Note: the PDK is modified. The flow below ran on IHP SG13G2 with a modified .lib file, in which the cells' delays, pin capacitances and power were randomly rescaled. The results are therefore not those of the original IHP SG13G2. The other PDK files (.lef, .gds, wire RC) are unchanged.

$ cat src/rtl/multi_channel_wave_gen_pkg.sv
// Shared types for the multi-channel square-wave / PWM generator.
package wave_gen_pkg;

  // Storage width for M/N fields; channels zero-extend their B-bit values.
  localparam int MAX_B = 16;

  typedef enum logic {
    MODE_CONT    = 1'b0,
    MODE_ONESHOT = 1'b1
  } mode_t;

  typedef enum logic {
    ST_IDLE = 1'b0,
    ST_RUN  = 1'b1
  } chan_state_t;

  typedef struct packed {
    logic [MAX_B-1:0] m;
    logic [MAX_B-1:0] n;
    mode_t            mode;
  } shadow_t;

  // Period length in time-units; one extra bit so M=N=max never overflows.
  function automatic logic [MAX_B:0] period_len(input shadow_t s);
    return {1'b0, s.m} + {1'b0, s.n};
  endfunction

endpackage

$ cat src/rtl/multi_channel_wave_gen_if.sv
// Shadow-register write port shared by all channels.
interface multi_channel_wave_gen_if #(
  parameter int B  = 4,
  parameter int CH = 4
) ();
  localparam int CHW = (CH > 1) ? $clog2(CH) : 1;

  logic           wr_en;
  logic [CHW-1:0] wr_ch;
  logic [B-1:0]   wr_m;
  logic [B-1:0]   wr_n;
  logic           wr_mode;

  modport master (output wr_en, wr_ch, wr_m, wr_n, wr_mode);
  modport slave  (input  wr_en, wr_ch, wr_m, wr_n, wr_mode);
endinterface

$ cat src/rtl/multi_channel_wave_gen_channel.sv
// One generator channel: shadow/active registers, IDLE/RUN FSM, phase counter.
module wave_gen_channel
  import wave_gen_pkg::*;
#(
  parameter int B = 4
) (
  input  logic         clk,
  input  logic         rst,
  input  logic         tick,
  input  logic         en,
  input  logic         trig,
  input  logic         wr,
  input  logic [B-1:0] wr_m,
  input  logic [B-1:0] wr_n,
  input  logic         wr_mode,
  output logic         wave_out,
  output logic         busy,
  output logic         period_done
);

  shadow_t     sh_q, sh_d;
  shadow_t     act_q, act_d;
  chan_state_t state_q, state_d;
  logic [B:0]  p_q, p_d;
  logic        pend_q, pend_d;
  logic        wave_q, wave_d;
  logic        done_q, done_d;

  logic [MAX_B:0] sh_len;
  logic [MAX_B:0] act_last;
  logic [MAX_B:0] p_ext;

  // Next-state, shadow update and output computation.
  always_comb begin
    sh_d    = sh_q;
    act_d   = act_q;
    state_d = state_q;
    p_d     = p_q;
    pend_d  = pend_q;
    wave_d  = wave_q;
    done_d  = 1'b0;

    sh_len   = period_len(sh_q);
    act_last = period_len(act_q) - (MAX_B+1)'(1);
    p_ext    = (MAX_B+1)'(p_q);

    if (wr) begin
      sh_d.m    = MAX_B'(wr_m);
      sh_d.n    = MAX_B'(wr_n);
      sh_d.mode = wr_mode ? MODE_ONESHOT : MODE_CONT;
    end

    if (!en) begin
      // Disable acts on the clock edge, not the tick, and suppresses period_done.
      state_d = ST_IDLE;
      wave_d  = 1'b0;
      pend_d  = 1'b0;
    end else begin
      case (state_q)
        ST_IDLE: begin
          wave_d = 1'b0;
          if (trig && (sh_q.mode == MODE_ONESHOT)) pend_d = 1'b1;
          if (tick && ((sh_q.mode == MODE_CONT) || pend_q) && (sh_len != '0)) begin
            act_d   = sh_q;
            p_d     = '0;
            state_d = ST_RUN;
            pend_d  = 1'b0;
            wave_d  = (sh_q.m != '0);
          end
        end
        ST_RUN: begin
          if (tick) begin
            if (p_ext == act_last) begin
              done_d = 1'b1;
              if ((act_q.mode == MODE_CONT) && (sh_len != '0)) begin
                act_d  = sh_q;
                p_d    = '0;
                wave_d = (sh_q.m != '0);
              end else begin
                state_d = ST_IDLE;
                wave_d  = 1'b0;
              end
            end else begin
              p_d    = p_q + (B+1)'(1);
              wave_d = ((p_ext + (MAX_B+1)'(1)) < {1'b0, act_q.m});
            end
          end
        end
        default: state_d = ST_IDLE;
      endcase
    end
  end

  // State registers with synchronous reset.
  always_ff @(posedge clk) begin
    if (rst) begin
      sh_q    <= '0;
      act_q   <= '0;
      state_q <= ST_IDLE;
      p_q     <= '0;
      pend_q  <= 1'b0;
      wave_q  <= 1'b0;
      done_q  <= 1'b0;
    end else begin
      sh_q    <= sh_d;
      act_q   <= act_d;
      state_q <= state_d;
      p_q     <= p_d;
      pend_q  <= pend_d;
      wave_q  <= wave_d;
      done_q  <= done_d;
    end
  end

  assign wave_out    = wave_q;
  assign busy        = (state_q == ST_RUN);
  assign period_done = done_q;

endmodule

$ cat src/rtl/multi_channel_wave_gen.sv
// Multi-channel PWM generator top: shared prescaler, write decode, channel array.
module multi_channel_wave_gen
  import wave_gen_pkg::*;
#(
  parameter int B        = 4,
  parameter int CH       = 4,
  parameter int TICK_DIV = 10
) (
  input  logic                     CLK,
  input  logic                     RST,
  input  logic [CH-1:0]            en,
  input  logic [CH-1:0]            trig,
  multi_channel_wave_gen_if.slave  wr_bus,
  output logic [CH-1:0]            waveOut,
  output logic [CH-1:0]            busy,
  output logic [CH-1:0]            period_done
);

  localparam int CW = (TICK_DIV > 1) ? $clog2(TICK_DIV) : 1;

  logic [CW-1:0] cnt_q, cnt_d;
  logic          tick;
  logic [CH-1:0] wr_sel;

  // Free-running prescaler; tick marks the last cycle of each time-unit.
  always_comb begin
    tick  = (cnt_q == CW'(TICK_DIV - 1));
    cnt_d = tick ? '0 : cnt_q + CW'(1);
  end

  // Prescaler register.
  always_ff @(posedge CLK) begin
    if (RST) cnt_q <= '0;
    else     cnt_q <= cnt_d;
  end

  // Write decode; out-of-range channel indices select nothing.
  always_comb begin
    wr_sel = '0;
    for (int unsigned i = 0; i < CH; i++) begin
      wr_sel[i] = wr_bus.wr_en && (32'(wr_bus.wr_ch) == i);
    end
  end

  for (genvar g = 0; g < CH; g++) begin : g_ch
    wave_gen_channel #(.B(B)) u_ch (
      .clk         (CLK),
      .rst         (RST),
      .tick        (tick),
      .en          (en[g]),
      .trig        (trig[g]),
      .wr          (wr_sel[g]),
      .wr_m        (wr_bus.wr_m),
      .wr_n        (wr_bus.wr_n),
      .wr_mode     (wr_bus.wr_mode),
      .wave_out    (waveOut[g]),
      .busy        (busy[g]),
      .period_done (period_done[g])
    );
  end

endmodule

$ cat src/flat_wrapper.sv
// flat-port wrapper written by rule: the top's interface ports become plain ports
module multi_channel_wave_gen_flat import wave_gen_pkg::*;
#(
  parameter int B        = 4,
  parameter int CH       = 4,
  parameter int TICK_DIV = 10
)
  (CLK, RST, en, trig, waveOut, busy, period_done, wr_bus_wr_en, wr_bus_wr_ch, wr_bus_wr_m, wr_bus_wr_n, wr_bus_wr_mode);
  multi_channel_wave_gen_if #(.B(B), .CH(CH)) wr_bus_i ();
  input  logic CLK;
  input  logic RST;
  input  logic [CH-1:0] en;
  input  logic [CH-1:0] trig;
  output logic [CH-1:0] waveOut;
  output logic [CH-1:0] busy;
  output logic [CH-1:0] period_done;
  input wire logic [$bits(wr_bus_i.wr_en)-1:0] wr_bus_wr_en;
  input wire logic [$bits(wr_bus_i.wr_ch)-1:0] wr_bus_wr_ch;
  input wire logic [$bits(wr_bus_i.wr_m)-1:0] wr_bus_wr_m;
  input wire logic [$bits(wr_bus_i.wr_n)-1:0] wr_bus_wr_n;
  input wire logic [$bits(wr_bus_i.wr_mode)-1:0] wr_bus_wr_mode;
  assign wr_bus_i.wr_en = wr_bus_wr_en;
  assign wr_bus_i.wr_ch = wr_bus_wr_ch;
  assign wr_bus_i.wr_m = wr_bus_wr_m;
  assign wr_bus_i.wr_n = wr_bus_wr_n;
  assign wr_bus_i.wr_mode = wr_bus_wr_mode;
  multi_channel_wave_gen #(.B(B), .CH(CH), .TICK_DIV(TICK_DIV)) u_core (.CLK(CLK), .RST(RST), .en(en), .trig(trig), .wr_bus(wr_bus_i), .waveOut(waveOut), .busy(busy), .period_done(period_done));
endmodule
$ cat config.mk
export PLATFORM = ihp-sg13g2
export DESIGN_NAME = multi_channel_wave_gen_flat
export DESIGN_NICKNAME = d
export VERILOG_FILES = /design/src/rtl/multi_channel_wave_gen_pkg.sv /design/src/rtl/multi_channel_wave_gen_if.sv /design/src/rtl/multi_channel_wave_gen_channel.sv /design/src/rtl/multi_channel_wave_gen.sv /design/src/flat_wrapper.sv
export SDC_FILE = /design/constraint.sdc
export NUM_CORES = 1
export LEC_CHECK = 0
export ABC_AREA = 1
export BUFFER_PORTS_ARGS = -buffer_cell sg13g2_buf_2
export CAP_MARGIN = 20
export CORE_MARGIN = 20
export CORE_UTILIZATION = 28
export CTS_BUF_LIST = sg13g2_buf_4 sg13g2_buf_8 sg13g2_buf_16
export DETAILED_ROUTE_END_ITERATION = 10
export LIB_FILES = /design/modified/sg13g2_stdcell_typ_1p20V_25C.lib
export PLACE_DENSITY = 0.55
export SETUP_SLACK_MARGIN = 0.3
export SYNTH_ARGS = -nofsm -noshare
export SYNTH_HDL_FRONTEND = slang
export SYNTH_SLANG_ARGS = --single-unit
export TNS_END_PERCENT = 5
$ cat constraint.sdc
create_clock -name CLK -period 0.8 [get_ports CLK]
set_input_delay 0.24 -clock CLK [delete_from_list [all_inputs] [get_ports CLK]]
set_output_delay 0.24 -clock CLK [all_outputs]
set_load 0.02 [all_outputs]
$ cat ihp-sg13g2_excerpts/config.mk
# Some lines of ihp-sg13g2/config.mk
# A value set with ?= is a default, which the design's own settings replace.
export DONT_USE_CELLS += \
sg13g2_lgcp_1 \
sg13g2_sighold \
sg13g2_slgcp_1 \
sg13g2_dfrbp_2
export IO_PLACER_V ?= Metal2
export IO_PLACER_H ?= Metal3
export MIN_ROUTING_LAYER    ?= Metal2
export MAX_ROUTING_LAYER    ?= Metal5
$ cat ihp-sg13g2_excerpts/tech.lef
# Some lines of ihp-sg13g2/lef/sg13g2_tech.lef
LAYER Metal2
  TYPE ROUTING ;
  DIRECTION VERTICAL ;
  PITCH 0.48 ;
  WIDTH 0.20 ;
END Metal2
LAYER Metal3
  TYPE ROUTING ;
  DIRECTION HORIZONTAL ;
  PITCH 0.42 ;
  WIDTH 0.20 ;
END Metal3
LAYER Metal4
  TYPE ROUTING ;
  DIRECTION VERTICAL ;
  PITCH 0.48 ;
  WIDTH 0.20 ;
END Metal4
LAYER Metal5
  TYPE ROUTING ;
  DIRECTION HORIZONTAL ;
  PITCH 0.42 ;
  WIDTH 0.20 ;
END Metal5
# Some lines of ihp-sg13g2/lef/sg13g2_stdcell.lef
SITE CoreSite
  CLASS CORE ;
  SIZE 0.48 BY 3.78 ;
END CoreSite
$ cat ihp-sg13g2_excerpts/setRC.tcl
# Some lines of ihp-sg13g2/setRC.tcl
# Resistance in kohm and capacitance in pF, per um of wire. Final timing uses extracted values instead.
set_layer_rc -layer Metal2 -resistance 2.53519E-03 -capacitance 1.69121E-04
set_layer_rc -layer Metal3 -resistance 1.54329E-03 -capacitance 1.82832E-04
set_layer_rc -layer Metal4 -resistance 6.31424E-04 -capacitance 1.66454E-04
set_layer_rc -layer Metal5 -resistance 6.84051E-04 -capacitance 8.57431E-05
set_wire_rc -signal -resistance 2.07259E-03 -capacitance 1.73072E-04
set_wire_rc -clock -resistance 2.48603E-03 -capacitance 1.44812E-04
$ cat ihp-sg13g2_excerpts/modified/cells.lib
/* Modified .lib (not the original IHP SG13G2 values) */
/* Excerpt of the modified library that the flow read. Cells: for some kinds of gate, the type with
   the most total area after synthesis of the first run. Some cells of the worst setup path after
   layout of the first run are included. Some of that path's arcs have their delay table, with only
   the index points near the path's slews and loads. The other tables are samples, cut to their
   first index points. Other cells, attributes and tables are omitted. */
/* /design/modified/sg13g2_stdcell_typ_1p20V_25C.lib (modified) */
library (sg13g2_stdcell_typ_1p20V_25C) {
  delay_model : table_lookup;
  capacitive_load_unit (1,pf);
  leakage_power_unit : "1pW";
  time_unit : "1ns";
  voltage_unit : "1V";
  input_threshold_pct_fall : 50;
  input_threshold_pct_rise : 50;
  nom_voltage : 1.2;
  output_threshold_pct_fall : 50;
  output_threshold_pct_rise : 50;
  slew_lower_threshold_pct_fall : 20;
  slew_lower_threshold_pct_rise : 20;
  slew_upper_threshold_pct_fall : 80;
  slew_upper_threshold_pct_rise : 80;
  power_lut_template (POWER_7x7ds1) {
    variable_1 : input_transition_time;
    variable_2 : total_output_net_capacitance;
  }
  lu_table_template (TIMING_DELAY_7x7ds1) {
    variable_1 : input_net_transition;
    variable_2 : total_output_net_capacitance;
  }
  power_lut_template (passive_POWER_7x1ds1) {
    variable_1 : input_transition_time;
  }
  cell (sg13g2_a21oi_1) {
    area : 9.072;
    cell_leakage_power : 67.5414;
    pin (Y) {
      direction : "output";
      function : "!((A1*A2)+B1)";
      timing () {
        related_pin : "A1";
        timing_sense : negative_unate;
        timing_type : combinational;
        cell_rise (TIMING_DELAY_7x7ds1) {
          index_1 ("0.0186, 0.0966");
          index_2 ("0.001, 0.0234, 0.039");
          values ( \
            "0.0281461, 0.107222, 0.161242", \
            "0.0435887, 0.126697, 0.180971" \
          );
        }
      }
    }
    pin (A1) {
      direction : "input";
      capacitance : 0.00385782;
    }
    pin (A2) {
      direction : "input";
      capacitance : 0.00390335;
    }
    pin (B1) {
      direction : "input";
      capacitance : 0.00368421;
    }
  }
  cell (sg13g2_and2_1) {
    area : 9.072;
    cell_leakage_power : 89.4465;
    pin (X) {
      direction : "output";
      function : "(A*B)";
      timing () {
        related_pin : "A";
        timing_sense : positive_unate;
        timing_type : combinational;
        cell_rise (TIMING_DELAY_7x7ds1) {
          index_1 ("0.0186, 0.0966, 0.174");
          index_2 ("0.001, 0.0234");
          values ( \
            "0.0364636, 0.0742951", \
            "0.054168, 0.0925348", \
            "0.065786, 0.104607" \
          );
        }
      }
    }
    pin (A) {
      direction : "input";
      capacitance : 0.00282224;
    }
    pin (B) {
      direction : "input";
      capacitance : 0.00281509;
    }
  }
  cell (sg13g2_buf_1) {
    area : 7.2576;
    cell_leakage_power : 94.8726;
    pin (X) {
      direction : "output";
      function : "A";
    }
    pin (A) {
      direction : "input";
      capacitance : 0.00208232;
    }
  }
  cell (sg13g2_buf_8) {
    area : 23.5872;
    pin (X) {
      direction : "output";
      function : "A";
      timing () {
        related_pin : "A";
        timing_sense : positive_unate;
        timing_type : combinational;
        cell_rise (TIMING_DELAY_7x7ds1) {
          index_1 ("0.0186, 0.0966");
          index_2 ("0.001, 0.1872");
          values ( \
            "0.0463724, 0.10683", \
            "0.0777532, 0.139187" \
          );
        }
      }
    }
    pin (A) {
      direction : "input";
      capacitance : 0.00788052;
    }
  }
  cell (sg13g2_dfrbpq_1) {
    area : 48.9888;
    cell_leakage_power : 413.518;
    pin (Q) {
      direction : "output";
      function : "IQ";
      timing () {
        related_pin : "CLK";
        timing_sense : non_unate;
        timing_type : rising_edge;
        cell_rise (TIMING_DELAY_7x7ds1) {
          index_1 ("0.0186, 0.0966");
          index_2 ("0.001, 0.0234, 0.039");
          values ( \
            "0.0828454, 0.117425, 0.140382", \
            "0.102758, 0.137642, 0.160661" \
          );
        }
      }
    }
    pin (CLK) {
      direction : "input";
      capacitance : 0.00246502;
      internal_power () {
        rise_power (passive_POWER_7x1ds1) {
          index_1 ("0.0186, 0.0966");
          values ( \
            "0.0166807, 0.0160974" \
          );
        }
      }
    }
    pin (D) {
      direction : "input";
      capacitance : 0.00126346;
    }
    pin (RESET_B) {
      direction : "input";
      capacitance : 0.00452713;
    }
    ff (IQ,IQN) {
      clear : "RESET_B'";
      clocked_on : "CLK";
      next_state : "D";
    }
  }
  cell (sg13g2_inv_1) {
    area : 5.4432;
    cell_leakage_power : 34.0217;
    pin (Y) {
      direction : "output";
      function : "!(A)";
    }
    pin (A) {
      direction : "input";
      capacitance : 0.00332624;
    }
  }
  cell (sg13g2_inv_2) {
    area : 7.2576;
    pin (Y) {
      direction : "output";
      function : "!(A)";
      timing () {
        related_pin : "A";
        timing_sense : negative_unate;
        timing_type : combinational;
        cell_fall (TIMING_DELAY_7x7ds1) {
          index_1 ("0.0186, 0.0966");
          index_2 ("0.001, 0.0468, 0.078");
          values ( \
            "0.00951654, 0.0394168, 0.0583858", \
            "0.01882, 0.064487, 0.085272" \
          );
        }
      }
    }
    pin (A) {
      direction : "input";
      capacitance : 0.00658286;
    }
  }
  cell (sg13g2_nand2_1) {
    area : 7.2576;
    cell_leakage_power : 51.9972;
    pin (Y) {
      direction : "output";
      function : "!(A*B)";
    }
    pin (A) {
      direction : "input";
      capacitance : 0.00282821;
    }
    pin (B) {
      direction : "input";
      capacitance : 0.00291856;
    }
  }
  cell (sg13g2_nand3b_1) {
    area : 12.7008;
    pin (Y) {
      direction : "output";
      function : "!(!A_N*B*C)";
      timing () {
        related_pin : "B";
        timing_sense : negative_unate;
        timing_type : combinational;
        cell_fall (TIMING_DELAY_7x7ds1) {
          index_1 ("0.0186, 0.0966, 0.174");
          index_2 ("0.001, 0.0234");
          values ( \
            "0.0382374, 0.130846", \
            "0.055099, 0.153639", \
            "0.0666508, 0.174787" \
          );
        }
      }
    }
    pin (A_N) {
      direction : "input";
      capacitance : 0.00217811;
    }
    pin (B) {
      direction : "input";
      capacitance : 0.00291363;
    }
    pin (C) {
      direction : "input";
      capacitance : 0.00293004;
    }
  }
  cell (sg13g2_nor2_1) {
    area : 7.2576;
    cell_leakage_power : 45.6079;
    pin (Y) {
      direction : "output";
      function : "!(A+B)";
      internal_power () {
        related_pin : "B";
        rise_power (POWER_7x7ds1) {
          index_1 ("0.0186, 0.0966");
          index_2 ("0.001, 0.0234");
          values ( \
            "0.0021685, 0.0025741", \
            "0.00208752, 0.0023282" \
          );
        }
      }
    }
    pin (A) {
      direction : "input";
      capacitance : 0.00261498;
    }
    pin (B) {
      direction : "input";
      capacitance : 0.00251039;
    }
  }
  cell (sg13g2_nor3_2) {
    area : 16.3296;
    pin (Y) {
      direction : "output";
      function : "!(A+B+C)";
      timing () {
        related_pin : "B";
        timing_sense : negative_unate;
        timing_type : combinational;
        cell_fall (TIMING_DELAY_7x7ds1) {
          index_1 ("0.0186, 0.0966");
          index_2 ("0.001, 0.0468");
          values ( \
            "0.0174175, 0.0529553", \
            "0.0355184, 0.084359" \
          );
        }
      }
    }
    pin (A) {
      direction : "input";
      capacitance : 0.00495333;
    }
    pin (B) {
      direction : "input";
      capacitance : 0.00494655;
    }
    pin (C) {
      direction : "input";
      capacitance : 0.00479179;
    }
  }
  cell (sg13g2_nor4_2) {
    area : 21.7728;
    pin (Y) {
      direction : "output";
      function : "!(A+B+C+D)";
      timing () {
        related_pin : "C";
        timing_sense : negative_unate;
        timing_type : combinational;
        cell_rise (TIMING_DELAY_7x7ds1) {
          index_1 ("0.0186, 0.0966");
          index_2 ("0.001, 0.0468");
          values ( \
            "0.061298, 0.245559", \
            "0.0771606, 0.263061" \
          );
        }
      }
    }
    pin (A) {
      direction : "input";
      capacitance : 0.00495264;
    }
    pin (B) {
      direction : "input";
      capacitance : 0.00491676;
    }
    pin (C) {
      direction : "input";
      capacitance : 0.00487797;
    }
    pin (D) {
      direction : "input";
      capacitance : 0.00475921;
    }
  }
  cell (sg13g2_o21ai_1) {
    area : 9.072;
    cell_leakage_power : 110.177;
    pin (Y) {
      direction : "output";
      function : "!((A1+A2)*B1)";
      timing () {
        related_pin : "A1";
        timing_sense : negative_unate;
        timing_type : combinational;
        cell_rise (TIMING_DELAY_7x7ds1) {
          index_1 ("0.0186, 0.0966");
          index_2 ("0.001, 0.0234, 0.039");
          values ( \
            "0.0621626, 0.207973, 0.307815", \
            "0.0886739, 0.23811, 0.338215" \
          );
        }
      }
    }
    pin (A1) {
      direction : "input";
      capacitance : 0.00300068;
    }
    pin (A2) {
      direction : "input";
      capacitance : 0.00297313;
    }
    pin (B1) {
      direction : "input";
      capacitance : 0.00285657;
    }
  }
  cell (sg13g2_or2_1) {
    area : 9.072;
    cell_leakage_power : 72.3838;
    pin (X) {
      direction : "output";
      function : "(A+B)";
      timing () {
        related_pin : "A";
        timing_sense : positive_unate;
        timing_type : combinational;
        cell_rise (TIMING_DELAY_7x7ds1) {
          index_1 ("0.0186, 0.0966");
          index_2 ("0.001, 0.0234");
          values ( \
            "0.0428387, 0.0929792", \
            "0.0710831, 0.121621" \
          );
        }
      }
    }
    pin (A) {
      direction : "input";
      capacitance : 0.0021725;
    }
    pin (B) {
      direction : "input";
      capacitance : 0.00202147;
    }
  }
  cell (sg13g2_tiehi) {
    area : 7.2576;
    cell_leakage_power : 37.1623;
    pin (L_HI) {
      direction : "output";
      function : "1";
    }
  }
  cell (sg13g2_xnor2_1) {
    area : 14.5152;
    cell_leakage_power : 142.18;
    pin (Y) {
      direction : "output";
      function : "!(A^B)";
      timing () {
        related_pin : "A";
        timing_sense : non_unate;
        timing_type : combinational;
        cell_rise (TIMING_DELAY_7x7ds1) {
          index_1 ("0.0186, 0.0966");
          index_2 ("0.001, 0.0234");
          values ( \
            "0.0288299, 0.0987999", \
            "0.043427, 0.115849" \
          );
        }
      }
      internal_power () {
        related_pin : "B";
        rise_power (POWER_7x7ds1) {
          index_1 ("0.0186, 0.0966, 0.174");
          index_2 ("0.001, 0.0234");
          values ( \
            "0.0104206, 0.0103773", \
            "0.00997889, 0.0101854", \
            "0.0099862, 0.0102037" \
          );
        }
      }
    }
    pin (A) {
      direction : "input";
      capacitance : 0.00601532;
    }
    pin (B) {
      direction : "input";
      capacitance : 0.00544449;
    }
  }
}
The following results are with the modified .lib, not the original.
After elaboration in Yosys (flattened, before gate mapping)
Index checks and enable logic that the tools add are counted.
{ "totals": {"reg_bits": 208, "input_bits": 22, "out_inout_bits": 12, "wordCells": 266} }
{ "classes": {"add_sub_neg": 21, "magnitude_cmp": 4, "eq_ne": 28, "n_mux": 93, "bitwise": 17, "n_reduce_logical": 58} }
{ "ops": {"columns": ["cell", "count"], "rows": [
  ["two-way mux 33 bit", 16],
  ["case mux 33 bit (2 select lines)", 4],
  ["two-way mux 5 bit", 16],
  ["adder 16 x 16 -> 17 bit", 4],
  ["== test 5 x 17 -> 1 bit", 4],
  ["nonzero test 17 bit", 4],
  ["subtractor 17 x 1 -> 17 bit, second input constant", 4],
  ["less-than comparator 6 x 16 -> 1 bit", 4],
  ["nonzero test 16 bit", 4],
  ["two-way mux 1 bit", 45],
  ["case mux 5 bit (2 select lines)", 4],
  ["adder 5 x 1 -> 6 bit, second input constant", 4],
  ["!= test 2 x 1 -> 1 bit, second input constant", 11],
  ["adder 4 x 4 -> 5 bit", 4],
  ["adder 5 x 1 -> 5 bit, second input constant", 4],
  ["logical AND 1 bit", 20],
  ["AND reduction 5 bit", 4],
  ["NOT 1 bit", 17],
  ["case mux 1 bit (2 select lines)", 8],
  ["AND reduction 4 bit", 4],
  ["OR reduction 4 bit", 4],
  ["!= test 3 x 2 -> 1 bit, second input constant", 4],
  ["!= test 2 bit, second input constant", 5],
  ["OR reduction 2 bit", 5],
  ["8 further kinds", 18]
]} }

Logic depth before layout (Yosys ltp)
Gate-level depths: netlist of the first run.
{ "logic_depth": {"word_depth": 7, "mapped_depth": 15, "ltp_nobuf": 15} }

Modules after synthesis
A second synthesis of the first run with hierarchy kept.
{ "unflattened": {"cells_unflattened": 858, "hier_area_um2": 12276.1} }
{ "modules_own_cells": {"columns": ["module", "instances", "cells_each", "area_each_um2", "seq_area_each_um2"], "rows": [
  ["wave_gen_channel (u_core.g_ch[0].u_ch ...)", 3, 207, 2968.3, 1322.7],
  ["wave_gen_channel (u_core.g_ch[3].u_ch)", 1, 209, 2964.7, 1322.7],
  ["multi_channel_wave_gen", 1, 28, 406.4, 196.0]
]} }

Least setup slack after synthesis of the first run
OpenSTA, ideal clock, no wires.
{ "synth_timing": {"kind": "register to register", "from": "reg u_core.g_ch[2].u_ch.act_q[18] in the netlist's numbering", "to": "reg u_core.g_ch[2].u_ch.act_q[17] in the netlist's numbering", "setup_ps": 61, "t_arrival_ps": 750, "required_ps": 739, "setup_slack_ps": -12, "stages_incl_launch_ff": 15, "path_buffers": 2, "period_less_slack_ps": 812, "path_cell_list": "dfrbpq_1 -> buf_8 -> nor2_1 -> nand2_1 -> a21oi_2 -> nor2b_2 -> nor2_2 -> nor2b_2 -> xnor2_1 -> nand4_1 -> nand2_2 -> buf_8 -> nand2_2 -> nand2_1 -> nor2b_1"} }
{ "synth_via": {"elab_chain_len": 5} }
{ "synth_lines": {"columns": ["item", "line", "rtl"], "rows": [
  ["from (decl)", "multi_channel_wave_gen_channel.sv:22", "shadow_t act_q, act_d;"],
  ["from (signal assigned)", "multi_channel_wave_gen_channel.sv:106", "act_q <= act_d;"],
  ["adder 16 x 16 -> 17 bit", "multi_channel_wave_gen_pkg.sv:25", "return {1'b0, s.m} + {1'b0, s.n};"],
  ["subtractor 17 x 1 -> 17 bit", "multi_channel_wave_gen_channel.sv:44", "act_last = period_len(act_q) - (MAX_B+1)'(1);"],
  ["== test 5 x 17 -> 1 bit", "multi_channel_wave_gen_channel.sv:73", "if (p_ext == act_last) begin"],
  ["!= test 2 x 1 -> 1 bit (no source line)", null, null],
  ["AND reduction 5 bit (no source line)", null, null]
]} }
Every way passes these cells.
A chain may end at the register's enable or synchronous reset.

Final worst setup path of the first run
{ "layout_timing": {"from": "reg u_core.cnt_q[3]", "to": "reg u_core.g_ch[1].u_ch.act_q[18] in the netlist's numbering"} }
{ "layout_via": {"elab_chain_len": 5, "word_cells_on_any_way": 6, "cone_classes": "3 x eq/ne; 3 x reduce/logical"} }
{ "layout_lines": {"columns": ["item", "line", "rtl"], "rows": [
  ["from (decl)", "multi_channel_wave_gen.sv:21", "logic [CW-1:0] cnt_q, cnt_d;"],
  ["from (signal assigned)", "multi_channel_wave_gen.sv:34", "else cnt_q <= cnt_d;"],
  ["== test 4 bit *", "multi_channel_wave_gen.sv:27", "tick = (cnt_q == CW'(TICK_DIV - 1));"],
  ["logical AND 1 bit (2 in a row)", "multi_channel_wave_gen_channel.sv:63", "if (tick && ((sh_q.mode == MODE_CONT) || pend_q) && (sh_len != '0)) begin"],
  ["!= test 2 bit (no source line)", null, null],
  ["AND reduction 5 bit (no source line) *", null, null],
  ["to (signal assigned)", "multi_channel_wave_gen_channel.sv:106", null],
  ["to (decl)", "multi_channel_wave_gen_channel.sv:22", null]
]} }
Mark *: on every way between the ends. The rest lies on a longest branch, timed or not.

Cells and area after synthesis of the first run, for the excerpt's cell types
{ "synth_cells_by_type": {"columns": ["cell_type", "count", "area_um2"], "rows": [
  ["dfrbpq_1", 112, 5486.7],
  ["nor2_1", 171, 1241.0],
  ["xnor2_1", 56, 812.9],
  ["nand2_1", 80, 580.6],
  ["inv_1", 102, 555.2],
  ["a21oi_1", 52, 471.7],
  ["o21ai_1", 43, 390.1],
  ["nor3_2", 19, 310.3],
  ["buf_1", 31, 225.0],
  ["buf_8", 5, 117.9],
  ["and2_1", 7, 63.5],
  ["nand3b_1", 3, 38.1],
  ["inv_2", 3, 21.8],
  ["nor4_2", 1, 21.8],
  ["or2_1", 1, 9.1],
  ["tiehi", 1, 7.3],
  ["other types (17)", 179, 1828.8],
  ["total", 866, 12181.8]
]} }

Slew, load and delay along the final worst setup path of the first run
Loads are pin plus wire capacitance. Wire resistance can move a delay away from a plain table lookup.
{ "layout_path_start": {"kind": "register to register", "launch_clk_at_ns": 0.2316} }
{ "layout_path_arcs": {"columns": ["cell_type", "arc", "edge_in_out", "wire_delay_in_ns", "input_slew_ns", "fanout", "load_cap_pF", "cell_delay_ns", "out_arrival_ns"], "rows": [
  ["dfrbpq_1", "CLK -> Q", "rise -> rise", 0.0000, 0.0222, 1, 0.0071, 0.0932, 0.3248],
  ["inv_2", "A -> Y", "rise -> fall", 0.0000, 0.0208, 2, 0.0114, 0.0166, 0.3414],
  ["nor4_2", "C -> Y", "fall -> rise", 0.0001, 0.0126, 1, 0.0097, 0.0951, 0.4367],
  ["buf_8", "A -> X", "rise -> rise", 0.0001, 0.0929, 4, 0.0426, 0.0894, 0.5262],
  ["buf_8", "A -> X", "rise -> rise", 0.0017, 0.0302, 2, 0.0078, 0.0532, 0.5811],
  ["nand3b_1", "B -> Y", "rise -> fall", 0.0001, 0.0150, 1, 0.0036, 0.0482, 0.6294],
  ["inv_1", "A -> Y", "fall -> rise", 0.0000, 0.0383, 2, 0.0079, 0.0259, 0.6553],
  ["nor2_2", "B -> Y", "rise -> fall", 0.0000, 0.0232, 2, 0.0085, 0.0205, 0.6758],
  ["nor3_2", "C -> Y", "fall -> rise", 0.0001, 0.0192, 2, 0.0106, 0.0601, 0.7360],
  ["inv_2", "A -> Y", "rise -> fall", 0.0001, 0.0666, 2, 0.0079, 0.0212, 0.7573],
  ["nor2_2", "B -> Y", "fall -> rise", 0.0000, 0.0141, 1, 0.0062, 0.0306, 0.7879],
  ["nand2_2", "A -> Y", "rise -> fall", 0.0001, 0.0298, 3, 0.0385, 0.0784, 0.8664],
  ["buf_8", "A -> X", "fall -> fall", 0.0005, 0.0840, 8, 0.0521, 0.0928, 0.9596],
  ["nor2_2", "B -> Y", "fall -> rise", 0.0009, 0.0296, 1, 0.0070, 0.0354, 0.9959],
  ["nor3_2", "B -> Y", "rise -> fall", 0.0001, 0.0316, 1, 0.0026, 0.0217, 1.0177]
]} }
{ "layout_path_end": {"t_arrival_ns": 1.0178, "required_ns": 0.9756, "setup_slack_ns": -0.0421} }

The following results are with the modified .lib, not the original.
==> flow_summary.json, run 1 <==
{
  "nNetsFinal": 1199,
  "vias": 5793,
  "stdcell_area_sq_mm": 0.01613,
  "path_cells": "inv_2, nor4_2, buf_8, buf_8, nand3b_1, inv_1, nor2_2, nor3_2, inv_2, nor2_2, nand2_2, buf_8, nor2_2, nor3_2",
  "clock_latency_ns": 0.24,
  "vdd_ir_drop_max_mv": 13.48,
  "grt_use_metal2_pct": 12.87,
  "start_kind": "register",
  "grt_pass1_vias": 6152,
  "drt_iter0_drc": 202,
  "yosysTopAreaCell": "dfrbpq_1",
  "path_class": "register to register",
  "remaining_drc_errors": 0,
  "die_area_sq_mm": 0.06179,
  "start_util_pct": 28.65,
  "arrival_ns": 1.02,
  "grt_max_degree": 17,
  "metal3_usage_pct": 7.759,
  "fmax_mhz": 1187,
  "synth-seq-cells": 112,
  "violations": "fanout limit, setup timing",
  "setup-violations-final": 47,
  "synth_flop_cell": "dfrbpq_1",
  "status": "complete, but fails checks",
  "fill_cells": 2752,
  "path_buf_inv": 6,
  "period_share_pct": 105.3,
  "setup_tns_ns": -1.162,
  "io-pin-count": 34,
  "utilization_pct": 37.93,
  "area_growth_pct": 32.41,
  "ys_warn_count": 1,
  "synthTopCellsByArea": "dfrbpq_1 (45%), nor2_1 (10%), xnor2_1 (6.7%)",
  "track_usage_pct": 5.019,
  "yosys.area.top_type_share_pct": 45.04,
  "drt_pre_antenna_iters": 4,
  "io_buffer_count": 33,
  "h-tree-depth": 4,
  "hold_buffers": 0,
  "relSlewSlack_pct": 94.27,
  "core_area_sq_mm": 0.04252,
  "hold_start": "trig[1]",
  "clock-sinks": 112,
  "crit_path_max_incr_delay_ns": 0.10,
  "pre_cts_slack_ns": -0.1540,
  "rsz0062_at_grt": "yes",
  "drive_gt1_share_pct": 23.49,
  "p_per_area_mw_per_mm2": 1203,
  "grt-ovfl-total": 0,
  "top_usage_layer": "Metal2",
  "drv_fanout": 1,
  "leakage_nw": 1131,
  "vias_per_cell": 4.930,
  "rr_startpoint": "u_core.cnt_q[3]",
  "die_h_um": 248.6,
  "place_area_sq_mm": 0.01449,
  "crit_path_start": "u_core.cnt_q[3]",
  "period_needed_ns": 0.8421,
  "regArea_sq_mm": 0.005527,
  "cts-root-buf": "buf_8",
  "synth_cell_types": 33,
  "clock_skew_ns": 0.005544,
  "gp_congestion": 0.4607,
  "routed_wl_mm": 22.36,
  "path_clk_slew_ns": 0.02,
  "synthesis.area_sq_mm": 0.01218,
  "place_hpwl_mm": 18.08,
  "hold_viol_final": 0,
  "wl_per_cell_um": 19.03,
  "well_tap_count": 0,
  "hold_path.class": "input port to register",
  "rows": 54,
  "crit_family": "simple AND/OR/NAND/NOR gates",
  "antenna_found_initial": 0,
  "syn_area_per_cell_sq_um": 14.07,
  "finalWorstSetupSlack_ns": -0.04213,
  "grt_pass1_wl_mm": 36.23,
  "tightestPinTransition_ns": 0.1437,
  "metal4_usage_pct": 0,
  "worstPathMaxFanout": 8,
  "synth_seq_area_share_pct": 45.04,
  "multiInputGateArea_sq_mm": 0.006085,
  "clock_path_buffers": 2,
  "synthCells": 866,
  "slowest_stage": "nor4_2",
  "cts_tree": "done",
  "num_antenna_cells": 0,
  "die_w_um": 248.6,
  "cp-end-kind": "register",
  "cts_made_buffers": 17,
  "cp.required_ns": 0.98,
  "ant_nets": 0,
  "drv_cap": 0,
  "slew_violations": 0
}
==> worst reg2reg max path: stages (launching register included) <==
cell and delay [ns]:
dfrbpq_1 0.09, inv_2 0.02, nor4_2 0.10, buf_8 0.09, buf_8 0.05, nand3b_1 0.05
inv_1 0.03, nor2_2 0.02, nor3_2 0.06, inv_2 0.02, nor2_2 0.03, nand2_2 0.08
buf_8 0.09, nor2_2 0.04, nor3_2 0.02
==> synth_stat cells, types with 2 or more instances <==
master,n
nand4_1,4
dfrbpq_1,112
inv_8,3
nor2_2,19
xnor2_1,56
nand3b_1,3
a21oi_1,52
inv_4,2
nor3_2,19
buf_8,5
nor3_1,46
nand2_1,80
a22oi_1,2
nand3_1,23
a221oi_1,2
xor2_1,8
nor4_1,10
nor2b_2,2
inv_2,3
nor2b_1,21
nand2b_1,17
nand2_2,14
buf_1,31
and2_1,7
inv_1,102
o21ai_1,43
nor2_1,171
and3_1,4
==> per-layer routing <==
metal   wire length, um  vias to the layer above  part of all wire [%]
Metal3             9066                       60                    41
Metal4              354                        0                   1.6
Metal1                -                     3338                     -
Metal5                0                        -                     0
Metal2            12940                     2395                    58
==> area by class of cell <==
type / instances / area share (%)
sequential: 112 / 34.26
tie: 112 / 5.039
inverter: 110 / 4.139
multi-input combinational: 607 / 37.73
timing repair buffer: 217 / 14.18
clock buffer: 17 / 4.646
==> worst paths after layout <==
kind / slack, ns / cells past startpoint / endpoint
hold reg to reg: 0.16 / 2 / u_core.g_ch[1].u_ch.pend_q
setup / recovery: -0.04 / 14 / u_core.g_ch[1].u_ch.act_q[18]
setup reg to reg: -0.04 / 14 / u_core.g_ch[1].u_ch.act_q[18]
hold / removal: 0.15 / 3 / u_core.g_ch[1].u_ch.pend_q
==> layout by cell type, fill, tap and decap left out, types with 34 or more instances in the layout <==
master    instances
tiehi           112
buf_8            34
xnor2_1          56
o21ai_1          43
a21oi_1          48
inv_1            98
nand2_1          70
buf_1           132
buf_2            43
nor2_1          127
dfrbpq_1         90
nor2_2           63
nor3_2           35
==> where the power goes <==
group          switching (mW)  internal [mW]  total (mW)
Clock                    1.45           5.47        6.93
Combinational           0.367          0.386       0.753
Sequential             0.0450           11.7        11.7
==> flip-flops by register name (all words and copies together) (netlist names) <==
| signal | count |
|---|---|
| u_core.g_ch.u_ch.pend_q | 4 |
| u_core.g_ch.u_ch.act_q | 36 |
| u_core.g_ch.u_ch.period_done | 4 |
| u_core.g_ch.u_ch.wave_out | 4 |
| u_core.cnt_q | 4 |
| u_core.g_ch.u_ch.sh_q | 36 |
| u_core.g_ch.u_ch.p_q | 20 |
| u_core.g_ch.u_ch.busy | 4 |
==> stage by stage <==
step / instances / total power [mW] / hold WS, ns
finish: 1175 / 19.40 / 0.1517
global route: 1175 / 19.80 / 0.1255
floorplan: 977 / 12.11 / 0.1395
detailed placement: 1150 / 12.47 / 0.1585
global placement: 1149 / 12.47 / 0.1570
CTS: 1174 / 19.49 / 0.1285
==> logic make-up (layout without fill, tap and decap cells) <==
logic type	count (synthesis)	after routing	share of synthesized area, %
simple gates	442	442	31.38
buf+inv	146	344	8.177
flops	112	112	45.04
compound gates	101	101	7.715
xor+xnor	64	64	7.626
other cells	1	112	0.05958
==> repair_timing <==
item	in CTS	in global routing
gates resized for setup	72	87
pin swaps	27	31
setup buffers	7	1
endpoints found under the setup margin	94	100
(Power assumes the default switching activity.)
==> run 2: changes to the inputs <==
--- a/config.mk
+++ b/config.mk
@@ -8,11 +8,11 @@
 export ABC_AREA = 1
 export BUFFER_PORTS_ARGS = -buffer_cell sg13g2_buf_2
 export CAP_MARGIN = 20
-export CORE_MARGIN = 20
 export CORE_UTILIZATION = 28
 export CTS_BUF_LIST = sg13g2_buf_4 sg13g2_buf_8 sg13g2_buf_16
 export DETAILED_ROUTE_END_ITERATION = 10
 export LIB_FILES = /design/modified/sg13g2_stdcell_typ_1p20V_25C.lib
+export MAX_ROUTING_LAYER = Metal4
 export PLACE_DENSITY = 0.55
 export SETUP_SLACK_MARGIN = 0.3
 export SYNTH_ARGS = -nofsm -noshare
The following results are with the modified .lib, not the original.
==> flow_summary.json, run 2 (synthesis gave the netlist of run 1 again) <==
{
  "drive_gt1_share_pct": 20.32,
  "drv_cap": 0,
  "well_tap_count": 0,
  "arrival_ns": 1.04,
  "violations": "fanout limit, setup timing",
  "metal3_length_mm": 9.048,
  "area_growth_pct": 30.74,
  "p_int_mw": 17.49,
  "remaining_drc_errors": 0,
  "vias": 5779,
  "path_class": "register to register",
  "core_area_sq_mm": 0.04252,
  "path_buf_inv": 9,
  "crit_top_cell": "buf_1",
  "tightestPinTransition_ns": 0.1731,
  "clock_path_buffers": 2,
  "wl_metal2_mm": 13.15,
  "num_antenna_cells": 0,
  "gp_congestion": 0.5601,
  "p_comb_share_pct": 3.7,
  "totalPowerFinal_mw": 19.38,
  "leakage_nw": 1131,
  "crit_path_max_incr_delay_ns": 0.12,
  "fmax_mhz": 1148,
  "die_h_um": 243.6,
  "hold_buffers": 0,
  "grt-ovfl-total": 0,
  "dr_wl_metal4_um": 291,
  "whs_ns": 0.1440,
  "setup_tns_ns": -1.819,
  "grt_max_degree": 17,
  "p_per_area_mw_per_mm2": 1217,
  "clockPowerShare_pct": 35.9,
  "start_kind": "register",
  "period_share_pct": 108.9,
  "final_cell_mix": "buf_1 (143), nor2_1 (138), tiehi (112)",
  "setup-violations-final": 52,
  "cts_tree": "done",
  "reg.largest.list": "u_core.g_ch.u_ch.act_q: 36 flops, u_core.g_ch.u_ch.sh_q: 36 flops, u_core.g_ch.u_ch.p_q: 20 flops",
  "path_cells": "inv_2, nor4_2, buf_1, buf_1, buf_1, buf_1, nor2_2, nor2_2, inv_2, nor2_2, nand2_2, buf_8, inv_8, buf_1, nor2_2, nor3_2",
  "die_w_um": 243.6,
  "drv_fanout": 1,
  "status": "complete, but fails checks",
  "nNetsFinal": 1200,
  "mostFrequentLayoutCell": "buf_1",
  "wl_per_cell_um": 19.12,
  "die_area_sq_mm": 0.05933,
  "hold_path.class": "input port to register",
  "vias_per_cell": 4.914,
  "routed_wl_mm": 22.49,
  "slowest_stage": "nor4_2",
  "p_sw_mw": 1.886,
  "crit_family": "buffers and inverters",
  "swShare_pct": 9.731,
  "drt_pre_antenna_iters": 4,
  "drt_iter0_drc": 207,
  "start_util_pct": 28.65,
  "worstPathMaxFanout": 8,
  "antenna_found_initial": 0,
  "cts_made_buffers": 17,
  "clock_latency_ns": 0.24,
  "h-tree-depth": 4,
  "clock-sinks": 112,
  "period_needed_ns": 0.8709,
  "cts-root-buf": "buf_8",
  "pre_cts_slack_ns": -0.1612,
  "finalWorstSetupSlack_ns": -0.07086,
  "clock_skew_ns": 0.007971,
  "hold_viol_final": 0,
  "grt_pass1_vias": 6000,
  "io-pin-count": 34,
  "rows": 54,
  "cp-end-kind": "register",
  "track_usage_pct": 7.149,
  "path_clk_slew_ns": 0.02,
  "cp.required_ns": 0.97,
  "power_frac_seq_pct": 60.5,
  "io_buffer_count": 33,
  "relSlewSlack_pct": 93.10,
  "vdd_ir_drop_max_mv": 20.67,
  "fill_cells": 2798,
  "rsz0062_at_grt": "yes",
  "ant_nets": 0,
  "slew_violations": 0,
  "place_hpwl_mm": 17.91,
  "grt_pass1_wl_mm": 36.06
}
## run 2: cell count changes in the layout (fill, tap and decap cells not counted), sizes merged
cell,change
buf,+1
## run 2: worst paths after layout
path                         startpoint                               to  slack [ns]  cells after the start
max reg2reg             u_core.cnt_q[3]    u_core.g_ch[0].u_ch.act_q[19]       -0.07                     16
max                     u_core.cnt_q[3]    u_core.g_ch[0].u_ch.act_q[19]       -0.07                     16
min                               en[1]  u_core.g_ch[1].u_ch.period_done        0.14                      3
min reg2reg  u_core.g_ch[1].u_ch.pend_q       u_core.g_ch[1].u_ch.pend_q        0.16                      2
## run 2: timing repair
item	4_1_cts	5_1_grt
gates resized for setup	73	43
pin swaps	28	17
setup buffers	12	4
setup endpoints to repair	88	94
gates cloned	0	0
## run 2: worst min-delay path: cells and delay by family
family        cells  cell delay, ns
simple gates      2            0.07
buf+inv           1            0.06
## run 2: power groups by stage
stage          clock, mW  sequential (mW)  combinational [mW]
2_1_floorplan          0             11.8               0.330
3_3_place_gp           0             11.8               0.676
3_5_place_dp           0             11.8               0.678
4_1_cts             7.09             11.7               0.696
5_1_grt             7.29             11.7               0.791
6_report            6.96             11.7               0.708
## run 2: layer usage
metal / global-route usage, % / vias up / share of wire (%)
Metal1: - / 3325 / -
Metal2: 13.13 / 2397 / 58
Metal3: 8.074 / 57 / 40
Metal4: 0 / 0 / 1.3
Metal5: - / - / 0
## run 2: through the flow
step                      area [sq um]  cells  util [%]
final                            15930   1176     37.46
after global placement           14450   1143     33.97
after detailed placement         14450   1143     33.97
after CTS                        15670   1172     36.85
after global routing             15930   1176     37.46
after floorplan                  12990    977         -
## run 2: layout make-up
type / count / area, sq um / share of cell area, %
tie: 112 / 812.9 / 5.104
inverter: 110 / 658.6 / 4.135
clock buffer: 17 / 749.3 / 4.705
multi-input combinational: 607 / 5995 / 37.64
sequential: 112 / 5514 / 34.62
timing repair buffer: 218 / 2197 / 13.80
==> run 3: changes to the inputs <==
--- a/config.mk
+++ b/config.mk
@@ -8,14 +8,15 @@
 export ABC_AREA = 1
 export BUFFER_PORTS_ARGS = -buffer_cell sg13g2_buf_2
 export CAP_MARGIN = 20
-export CORE_UTILIZATION = 28
+export CORE_UTILIZATION = 50
 export CTS_BUF_LIST = sg13g2_buf_4 sg13g2_buf_8 sg13g2_buf_16
 export DETAILED_ROUTE_END_ITERATION = 10
 export LIB_FILES = /design/modified/sg13g2_stdcell_typ_1p20V_25C.lib
 export MAX_ROUTING_LAYER = Metal4
-export PLACE_DENSITY = 0.55
+export PLACE_DENSITY = 0.82
 export SETUP_SLACK_MARGIN = 0.3
 export SYNTH_ARGS = -nofsm -noshare
 export SYNTH_HDL_FRONTEND = slang
+export SYNTH_HIERARCHICAL = 1
 export SYNTH_SLANG_ARGS = --single-unit
 export TNS_END_PERCENT = 5
The following results are with the modified .lib, not the original.
==> flow_summary.json, run 3 <==
{
  "status": "complete, but fails checks",
  "violations": "fanout limit, setup timing",
  "synth_comb_area_leader": "simple AND/OR/NAND/NOR gates",
  "cp-end-kind": "register",
  "drive_gt1_share_pct": 22.10,
  "drt_iter0_drc": 299,
  "p_per_area_mw_per_mm2": 1238,
  "synth_seq_area_share_pct": 44.69,
  "core_area_sq_mm": 0.02418,
  "placed_cells": 1102,
  "crit_path_max_incr_delay_ns": 0.09,
  "drv_fanout": 1,
  "area_growth_pct": 28.94,
  "reg.largest.list": "u_core/g_ch.u_ch/act_q: 36 flops, u_core/g_ch.u_ch/sh_q: 36 flops, u_core/g_ch.u_ch/p_q: 20 flops",
  "gp_congestion": 0.6160,
  "rsz0062_at_grt": "yes",
  "hold_path.class": "input port to register",
  "yosys.area_share.simple_pct": 35.99,
  "path_depth": 16,
  "path_cells": "nor2_1, and2_2, inv_1, nor4_2, buf_2, nor3_2, nand2_2, buf_1, buf_1, buf_1, buf_1, buf_1, buf_1, inv_1, a21oi_1, a21oi_1",
  "path_buf_inv": 9,
  "drt_pre_antenna_iters": 4,
  "synth_compound_area_share_pct": 5.009,
  "period_share_pct": 109.8,
  "clock_skew_ns": 0.01318,
  "synthCells": 858,
  "die_h_um": 191.7,
  "crit_top_cell": "buf_1",
  "synth_cell_types": 28,
  "h-tree-depth": 4,
  "synth_flop_cell": "dfrbpq_1",
  "place_area_sq_mm": 0.01431,
  "die_area_sq_mm": 0.03675,
  "period_needed_ns": 0.8785,
  "relSlewSlack_pct": 93.68,
  "ys_warn_count": 8,
  "die_w_um": 191.7,
  "regToRegEndpoint": "u_core/g_ch[1].u_ch/wave_out",
  "vdd_ir_drop_max_mv": 17.72,
  "start_kind": "register",
  "cts_tree": "done",
  "synthesis.area_sq_mm": 0.01228,
  "totalPowerFinal_mw": 19.60,
  "yosysTopAreaCell": "dfrbpq_1",
  "rr_startpoint": "u_core/g_ch[1].u_ch/sh_q[17]",
  "slew_violations": 0,
  "grt_max_degree": 17,
  "well_tap_count": 0,
  "grt_pass1_vias": 6110,
  "rrSetupSlack_ns": -0.08,
  "tightestPinTransition_ns": 0.1585,
  "synth_most_common_cell": "nor2_1",
  "synth_xor_area_share_pct": 9.223,
  "start_util_pct": 50.78,
  "cts_made_buffers": 17,
  "rows": 41,
  "clock_latency_ns": 0.24,
  "vias": 6045,
  "ant_nets": 0,
  "worstPathMaxFanout": 2,
  "worstSetupEndpoint": "u_core/g_ch[1].u_ch/wave_out",
  "pre_cts_slack_ns": -0.08498,
  "io-pin-count": 34,
  "final_cell_mix": "nor2_1 (178), buf_1 (127), tiehi (112)",
  "cp.required_ns": 0.98,
  "clock-sinks": 112,
  "synth-seq-cells": 112,
  "wl_per_cell_um": 18.71,
  "crit_family": "buffers and inverters",
  "grt-ovfl-total": 0,
  "hold_start": "wr_bus_wr_m[2]",
  "hold_buffers": 0,
  "hold_viol_final": 0,
  "yosys.area.top_type_share_pct": 44.69,
  "worst-r2r-cell-count": 16,
  "antenna_found_initial": 0,
  "io_buffer_count": 33,
  "leakage_nw": 412.3,
  "num_antenna_cells": 0,
  "path_class": "register to register",
  "slowest_stage": "dfrbpq_1",
  "cts-root-buf": "buf_8",
  "whs_ns": 0.1564,
  "path_clk_slew_ns": 0.02,
  "syn_area_per_cell_sq_um": 14.31,
  "crit_path_start": "u_core/g_ch[1].u_ch/sh_q[17]",
  "vias_per_cell": 5.158,
  "place_hpwl_mm": 16.40,
  "grt_pass1_wl_mm": 36.30,
  "synthTopCellsByArea": "dfrbpq_1 (45%), nor2_1 (13%), xnor2_1 (7.3%)",
  "arrival_ns": 1.06,
  "drv_cap": 0,
  "finalWorstSetupSlack_ns": -0.07852,
  "setup-violations-final": 33,
  "nNetsFinal": 1181,
  "synth_mux_area_share_pct": 0,
  "stdcell_area_sq_mm": 0.01583,
  "fmax_mhz": 1138,
  "track_usage_pct": 11.49,
  "remaining_drc_errors": 0,
  "mostFrequentLayoutCell": "nor2_1",
  "synthTopCellsByCount": "nor2_1 (212), dfrbpq_1 (112), inv_1 (84), nand2_1 (77), xnor2_1 (62)",
  "clock_path_buffers": 2,
  "routed_wl_mm": 21.93,
  "final_cells": 1172
}
[run 3: per-layer routing]
layer   vias up  share of wire (%)  wire, um  global-route usage (%)
Metal1     3309                  -         -                       -
Metal2     2621                 56     12200                   21.76
Metal3      115                 41      8989                   12.42
Metal4        0                3.4       737                 0.02430
Metal5        -                  0         0                       -
[run 3: how the worst min path moves through the flow]
stage | to | depth (start not counted)
2_1_floorplan | u_core/cnt_q[0] | 1
3_3_place_gp | u_core/g_ch[3].u_ch/sh_q[20] | 2
3_5_place_dp | u_core/g_ch[3].u_ch/sh_q[4] | 2
4_1_cts | u_core/g_ch[0].u_ch/sh_q[0] | 3
5_1_grt | u_core/g_ch[2].u_ch/sh_q[4] | 3
6_report | u_core/g_ch[2].u_ch/sh_q[19] | 3
[run 3: repair_timing]
action / 4_1_cts / 5_1_grt
setup endpoints to repair: 107 / 115
setup buffers: 23 / 15
gates cloned: 0 / 0
pin swaps: 26 / 6
resized for setup: 80 / 8
[run 3: where the power goes]
group	switching [mW]	internal [mW]
registers	0.0474	11.7
clock network	1.58	5.56
logic	0.364	0.379
total	1.99	17.6
[run 3: logic make-up after synthesis]
family                 Yosys count
AND/OR/NAND/NOR                500
flip-flops                     112
buffers and inverters          100
XOR/XNOR                        78
AO/OA/AOI/OAI                   63
other                            5
[run 3: cell type report]
cell class | count | area [sq um]
clock inverter | 15 | 81.65
fill | 1218 | 8348
timing repair buffer | 187 | 1725
tie | 112 | 812.9
inverter | 88 | 518.9
clock buffer | 17 | 749.3
sequential | 112 | 5527
multi-input combinational | 641 | 6414
[run 3: worst min-delay path, delay by kind of cell]
| kind | cells | cell delay (ns) |
|---|---|---|
| and+or+nand+nor | 2 | 0.06 |
| buffers and inverters | 1 | 0.07 |
[run 3: through the flow]
| step | setup TNS [ns] | util (%) |
|---|---|---|
| 2_1_floorplan | 0 | - |
| 6_report | -0.9007 | 65.47 |
| 3_3_place_gp | -0.05302 | 59.20 |
| 3_5_place_dp | -1.076 | 59.20 |
| 4_1_cts | -0.2903 | 64.92 |
| 5_1_grt | -4.884 | 65.47 |
